[src/rtl/uart_tx_fifo.sv]
// Byte FIFO that feeds uart_tx one byte at a time, decoupling burst producers
// from the serial line rate.
module uart_tx_fifo #(
  parameter int unsigned DEPTH  = 16,
  parameter int unsigned ADDR_W = 4
) (
  input  logic              clk,
  input  logic              rst,
  input  logic              wr_en,
  input  logic [7:0]        wr_data,
  output logic              full,
  output logic              empty,
  output logic [ADDR_W:0]   count,
  output logic              overflow,
  output logic              busy,
  output logic              tx_activate,
  output logic [7:0]        tx_data,
  input  logic              tx_active,
  input  logic              tx_done
);

  typedef enum logic [2:0] {
    StIdle,
    StLoad,
    StIssue,
    StWaitAck,
    StWaitDone,
    StWaitClr
  } state_e;

  localparam logic [ADDR_W:0] DepthCnt = (ADDR_W + 1)'(DEPTH);

  state_e            state_q, state_d;
  logic [7:0]        mem [DEPTH];
  logic [ADDR_W-1:0] wr_ptr_q, rd_ptr_q;
  logic [ADDR_W:0]   count_q;
  logic [7:0]        tx_data_q;
  logic              tx_activate_q, tx_activate_d;
  logic              overflow_q;
  logic              push, pop;

  assign full  = (count_q == DepthCnt);
  assign empty = (count_q == '0);
  assign push  = wr_en && !full;
  // Exactly one byte leaves the FIFO per LOAD; IDLE only enters LOAD when non-empty.
  assign pop   = (state_q == StLoad);

  always_ff @(posedge clk) begin
    if (push) begin
      mem[wr_ptr_q] <= wr_data;
    end
  end

  always_ff @(posedge clk or posedge rst) begin
    if (rst) begin
      wr_ptr_q <= '0;
      rd_ptr_q <= '0;
      count_q  <= '0;
    end else begin
      if (push) begin
        wr_ptr_q <= wr_ptr_q + 1'b1;
      end
      if (pop) begin
        rd_ptr_q <= rd_ptr_q + 1'b1;
      end
      unique case ({push, pop})
        2'b10:   count_q <= count_q + 1'b1;
        2'b01:   count_q <= count_q - 1'b1;
        default: count_q <= count_q;
      endcase
    end
  end

  always_comb begin
    state_d       = state_q;
    tx_activate_d = 1'b0;
    unique case (state_q)
      StIdle: begin
        // A frame started before our reset must finish before we issue another.
        if (!empty && !tx_active && !tx_done) begin
          state_d = StLoad;
        end
      end
      StLoad: begin
        state_d       = StIssue;
        tx_activate_d = 1'b1;
      end
      StIssue: begin
        state_d       = StWaitAck;
        tx_activate_d = 1'b1;
      end
      StWaitAck: begin
        if (tx_active) begin
          state_d = StWaitDone;
        end else begin
          tx_activate_d = 1'b1;
        end
      end
      StWaitDone: begin
        if (tx_done) begin
          state_d = StWaitClr;
        end
      end
      StWaitClr: begin
        if (!tx_done) begin
          state_d = StIdle;
        end
      end
      default: state_d = StIdle;
    endcase
  end

  always_ff @(posedge clk or posedge rst) begin
    if (rst) begin
      state_q       <= StIdle;
      tx_activate_q <= 1'b0;
      tx_data_q     <= '0;
      overflow_q    <= 1'b0;
    end else begin
      state_q       <= state_d;
      tx_activate_q <= tx_activate_d;
      overflow_q    <= wr_en && full;
      if (pop) begin
        tx_data_q <= mem[rd_ptr_q];
      end
    end
  end

  assign count       = count_q;
  assign overflow    = overflow_q;
  assign busy        = (state_q != StIdle);
  assign tx_activate = tx_activate_q;
  assign tx_data     = tx_data_q;

endmodule

[config.mk]
export PLATFORM = ihp-sg13g2
export DESIGN_NAME = uart_tx_fifo
export DESIGN_NICKNAME = d
export VERILOG_FILES = /design/src/rtl/uart_tx_fifo.sv
export SDC_FILE = /design/constraint.sdc
export NUM_CORES = 1
export LEC_CHECK = 0
export ABC_AREA = 1
export CORE_MARGIN = 20
export CORE_UTILIZATION = 62
export DETAILED_ROUTE_END_ITERATION = 16
export DONT_BUFFER_PORTS = 1
export GPL_TIMING_DRIVEN = 0
export MAX_ROUTING_LAYER = Metal4
export PLACE_DENSITY = 0.93
export SLEW_MARGIN = 20
export SYNTH_ARGS = -nofsm -noshare
export SYNTH_HDL_FRONTEND = slang
export SYNTH_SLANG_ARGS = --single-unit
[constraint.sdc]
create_clock -name clk -period 1.5 [get_ports clk]
set_input_delay 0 -clock clk [delete_from_list [all_inputs] [get_ports clk]]
set_output_delay 0 -clock clk [all_outputs]
set_load 0.005 [all_outputs]
Word-level counts from Yosys, hierarchy flattened
Memories as Yosys holds them, arrays and structs flattened. A register that Yosys moved wholly into a read port is not among the register bits.
Cells that the tools add are included.

storage, ports and cells
  register bits = 18
  bits in writable memories = 128
  input bits = 13
  output and inout bits = 18
  logic and storage cells = 47
  memories kept = 1

cells by class
  add/sub/neg operators = 4
  equal/unequal tests = 12
  muxes and demuxes = 10
  reduce and logical (&&, ||, !) cells = 14

memories
  memory  depth  width  rd ports  clocked after Yosys merged registers in  wr ports  line  source
  mem     16     8      1         1                                        1         34    logic [7:0] mem [DEPTH];

operators with widths
  operator               count
  $pmux W3 S6            1
  $mux W3                4
  $pmux W5 S2            1
  $add A4 B1 Y4 const B  2
  $ne A2 B2 Y1 const B   4
  $eq A3 B2 Y1 const B   2
  $eq A3 B3 Y1 const B   2
  $add A5 B1 Y5 const B  1
  $eq A5 B5 Y1 const B   1
  $logic_not A5 Y1       1
  $sub A5 B1 Y5 const B  1
  $logic_and A1 B1 Y1    4
  $logic_not A1 Y1       4
  $reduce_and A4 Y1      1
  $eq A3 B1 Y1 const B   1
  $logic_not A3 Y1       1
  $mux W1                3
  $reduce_bool A3 Y1     1
  $eq A2 B1 Y1 const B   1
  $eq A2 B2 Y1 const B   1
  $pmux W1 S2            1
  $reduce_bool A2 Y1     1
  $reduce_or A2 Y1       1

Depth between registers and ports, before layout
  word-level depth = 6
  mapped depth = 13
  mapped depth without buffers = 12

Worst setup path before layout
OpenSTA, ideal clock, no wires.

  path kind = reg-to-reg
  from = register count_q[0], in the netlist count[0]
  to = register count_q[4], in the netlist count[4]
  library setup time = 0.119 ns
  arrival time = 1.124 ns
  data required time = 1.381 ns
  slack = 0.257 ns
  stages on the path, launching flop included = 13
  buffers on the path = 1
  clock period less this slack = 1.243 ns
  cells stage by stage = dfrbpq_1 buf_8 nor2_2 nand3_1 nand2_2 nand2_2 xnor2_1 nor2b_1 nand2_1 nand2_2 nand2_2 nand2_1 nand2_1

on the way
  longest elaborated chain between the ends = 5
  elaborated cells between the ends (all ways) = 9
  those cells by class = add/sub (2); eq/ne (3); mux (1); reduce/logical (3)

RTL lines
  what                                               line  source
  from (decl)                                        36    logic [ADDR_W:0] count_q;
  from (signal assigned)                             67    2'b10: count_q <= count_q + 1'b1;
  from (signal assigned)                             68    2'b01: count_q <= count_q - 1'b1;
  from (signal assigned)                             69    default: count_q <= count_q;
  $eq A5 B5 Y1                                       42    assign full = (count_q == DepthCnt);
  $logic_not A1 Y1                                   44    assign push = wr_en && !full;
  $logic_and A1 B1 Y1                                44
  $eq A2 B1 Y1 or $eq A2 B2 Y1 (tied branches)       66    unique case ({push, pop})
  $pmux W5 S2 or $reduce_bool A2 Y1 (tied branches)  -

Parallel ways exist; a longest one is shown, timed or not.
A chain may end at the register's enable or synchronous reset.

==> Implementation_results.wiki <==
{| class="wikitable"
! Metric !! Value
|-
| Clk network pwr share || 24.3%
|-
| Chip Width || 185 µm
|-
| Violated checks || max-fanout violations, negative setup slack
|-
| Largest cells by area after synthesis || dfrbpq_1 58%, o21ai_1 11%, nand2_1 8.8%
|-
| Total global routing track utilization || between 15 and 20%
|-
| Tightest Pin Transition || 436 ps
|-
| Total wire length after detailed routing || 40.0 mm
|-
| Total count of hold-check failures in the final report || 0
|-
| Die span in y || ~190 µm
|-
| Vias in the first global route || 6,930
|-
| Global-route wire length before repair || between 50 and 60 mm
|-
| Clock sink count || 154
|-
| Crit path time final || 1610 ps
|-
| Number of warnings reported in the yosys synthesis log || 1
|-
| Clock latency reported for the late side of the worst-skew pair || 380 ps
|-
| Net count reported at finish || roughly 1,100
|-
| Unique masters post-synth || 26
|-
| Status || complete, but fails checks
|-
| Well tap count || 0
|-
| Library cell contributing the largest single delay on the critical path || dfrbpq_2
|-
| # DRC || 0
|-
| Capturing element type of the critical path || flip-flop
|-
| Ratio of cells with drive above 1 in the final layout || 14.2%
|-
| Multiplexer share of the synthesized area || 0%
|-
| Metal2 Wirelength || between 15 and 20 mm
|-
| Largest fanout on the critical path || 8
|-
| Starting Density || 64.5%
|-
| Synthesized area || 13,100 µm²
|-
| Fraction of power consumed by combinational cells || 28.7%
|-
| Area of all sequential standard cells || 7550 µm²
|-
| DP Cell Count || 966
|-
| Net load switching power || 6.04 mW
|-
| Share of total power consumed by net switching || 31.0%
|-
| Area used by multi-input combinational logic || 4940 µm²
|-
| Dominant combinational cell family by area after synthesis || simple AND/OR/NAND/NOR gates
|-
| Arrival time at the worst endpoint || 1830 ps
|-
| Setup ws final || -108 ps
|-
| Number of violations of the max-capacitance limit || 0
|-
| Max Clock Freq || 622 MHz
|-
| Die area || 34,300 µm²
|-
| Post-detail-place hpwl || 22.0 mm
|-
| Root Driver || buf_8
|-
| Internal portion of total power || 13.4 mW
|-
| Metal3 layer wire length in the routed design || 15.2 mm
|-
| Fin cells || 1,091
|-
| Post-Syn Area per Cell || 16.6 µm²
|-
| Post-synth top area cell || dfrbpq_1
|-
| Data required time at the worst endpoint || 1730 ps
|-
| Cell with the most instances after synthesis || nand2_1
|-
| Antenna violations before repair || 0
|-
| Pins over their fanout limit || 1
|-
| Worst-path cell chain || inv_2, nor2_2, buf_1, buf_2, a21oi_1, nand3_1, nand3_1, and2_1, a21oi_1
|-
| Commonest cells post-synth || 159 x nand2_1, 158 x o21ai_1, 154 x dfrbpq_1, 51 x nand3_1, 41 x nand2b_1
|-
| Starting DRT DRC Count || 1,061
|-
| TNS Setup || -548 ps
|-
| Unrepaired setup endpoints after global routing || true
|-
| Num rows || 37
|-
| Post-detailed-route count of antenna-violating nets || 0
|-
| Number of placed I/O pins || 31
|-
| Number of register bits inferred by synthesis || 154
|-
| Finish-stage setup viols || 14
|-
| Gp weighted congestion || roughly 0.64
|-
| Number of detailed-route iterations in the first pass || 5
|-
| Complex-gate fraction of the synthesized area || 15.1%
|-
| Top cell type's share of synthesized area || between 50 and 60%
|-
| Routed length on Metal4 || 7.88 mm
|-
| Ratio of final minimum period to clock period || 107%
|-
| Layout Skew || 15.5 ps
|-
| Leakage power || approximately 370 nW
|-
| CTS Buf Count || 49
|-
| Hold Crit Class || in2reg
|-
| Fill cell count || 643
|-
| Fraction of the mapped netlist area in simple logic gates || 21.2%
|-
| Worst-path clk slew || roughly 30 ps
|-
| Sequential Power Share || 47.1%
|-
| Count of vias placed by the detailed router || 7,724
|-
| Average wire length per cell after detail routing || approximately 37 µm
|-
| Final count of pins violating max slew || 0
|-
| H-Tree Depth || 5
|-
| Crit path kind || reg2reg
|-
| Drt via density || 7.08
|-
| Residual overflow from global routing || 0
|-
| Rel. slew slack || 82.6%
|-
| Xor-xnor portion of the synthesized cell area || between 1 and 1.5%
|-
| Number of antenna diodes || 0
|-
| Total power || a little under 20 mW
|-
| Max Buffers Root-to-Sink || 3
|-
| Dominant register cell in the synthesized netlist || dfrbpq_1
|-
| TritonCTS clock tree || done
|-
| Worst VDD drop || approximately 16 mV
|-
| Critical Path Start Type || flip-flop
|-
| Sequential share of the synthesized area || 57.7%
|-
| Synthesis-to-finish area growth || 29.0%
|-
| Largest net degree at the start of global routing || 17
|-
| Worst path max stage delay || 230 ps
|-
| Std-Cell Core Area || 20,300 µm²
|-
| Gate Count Post-Synth || 788
|-
| Pwr/cell area || 1150 nW/µm²
|-
| Buffers on Ports || 0
|}
## final timing paths
kind                            slack, ps           to  cells after the start   startpoint
worst max-delay path                 -110   tx_data[0]                      9  rd_ptr_q[1]
worst max register to register       -110   tx_data[0]                      9  rd_ptr_q[1]
worst min register to register        290    mem[4][0]                      2    mem[4][0]
worst min-delay path                  130     overflow                      2        wr_en
max in group asynchronous             780     count[0]                      4          rst
min in group asynchronous             400  rd_ptr_q[0]                      3          rst
## power groups by stage
stage / Sequential [mW] / Combinational [mW] / Clock [mW]
finish: 9.17 / 5.58 / 4.73
global route: 9.26 / 5.88 / 4.87
CTS: 9.02 / 4.75 / 4.61
detailed placement: 9.00 / 4.26 / 0
global placement: 8.92 / 3.84 / 0
floorplan: 8.71 / 2.97 / 0
## layout by cell type (no fill, tap or decap), types with 4 or more instances in the layout
cell type	n
nor2_1	34
nor3_2	5
and2_1	6
nand3_1	51
buf_4	9
a22oi_1	9
nand2b_1	41
buf_8	50
tiehi	128
dlygate4sd3_1	12
nor2b_1	7
nand2_1	159
inv_2	4
dfrbpq_1	149
o21ai_1	158
a21oi_1	32
inv_1	28
xnor2_1	11
dfrbpq_2	5
nor2_2	6
buf_2	35
a221oi_1	9
nor3_1	4
buf_1	96
buf_16	16
nand2_2	22
## final cells by class
| class | count | area share, % |
|---|---|---|
| inverter | 27 | 0.947 |
| multi-input combinational | 558 | 29.3 |
| buffer | 47 | 2.99 |
| clock inverter | 6 | 0.194 |
| timing repair buffer | 122 | 7.34 |
| clock buffer | 49 | 8.92 |
| sequential | 154 | 44.8 |
| tie | 128 | 5.51 |
## registers in the layout, summed over array words and instances (netlist names)
register and flops:
tx_activate 1, rd_ptr_q 4, overflow 1, count 5
mem 128, wr_ptr_q 4, state_q 3, tx_data 8
## cell families (layout without fill, tap and decap cells)
kind of cell | after synthesis | in the layout
other | 1 | 128
flip-flops | 154 | 154
AND/OR/NAND/NOR | 336 | 336
buffers and inverters | 75 | 251
AO/OA/AOI/OAI | 210 | 210
XOR/XNOR | 12 | 12
## repair_timing
| item | CTS | global route |
|---|---|---|
| endpoints found under the setup margin | 114 | 99 |
| resized for setup | 44 | 40 |
| setup buffers | 23 | 39 |
| endpoints found under the hold margin | 62 | 0 |
| hold buffers | 12 | 0 |
| pin swaps | 9 | 19 |
## routing by layer
metal   GRT usage [%]  vias up  share of wire, %
Metal1              -     3248                 -
Metal2           35.3     3526                42
Metal3           19.0      950                38
Metal4           4.12        0                20
Metal5              -        -                 0
## metrics by stage
stage	hold slack, ps	util (%)	setup slack, ps	instance area, µm²
6_report	134	83.2	-108	16900
5_1_grt	114	83.2	-137	16900
3_3_place_gp	103	69.0	-36.8	14000
2_1_floorplan	90.1	-	257	14000
4_1_cts	116	81.0	9.03	16400
3_5_place_dp	100	70.8	-458	14400
## worst max-delay path: cells and delay by family (launching register included)
family / cells / cell delay [ps]
and+or+nand+nor: 4 / 570
buffers and inverters: 3 / 460
DFF: 1 / 230
AOI/OAI and AO/OA: 2 / 190
(Power assumes the default switching activity.)
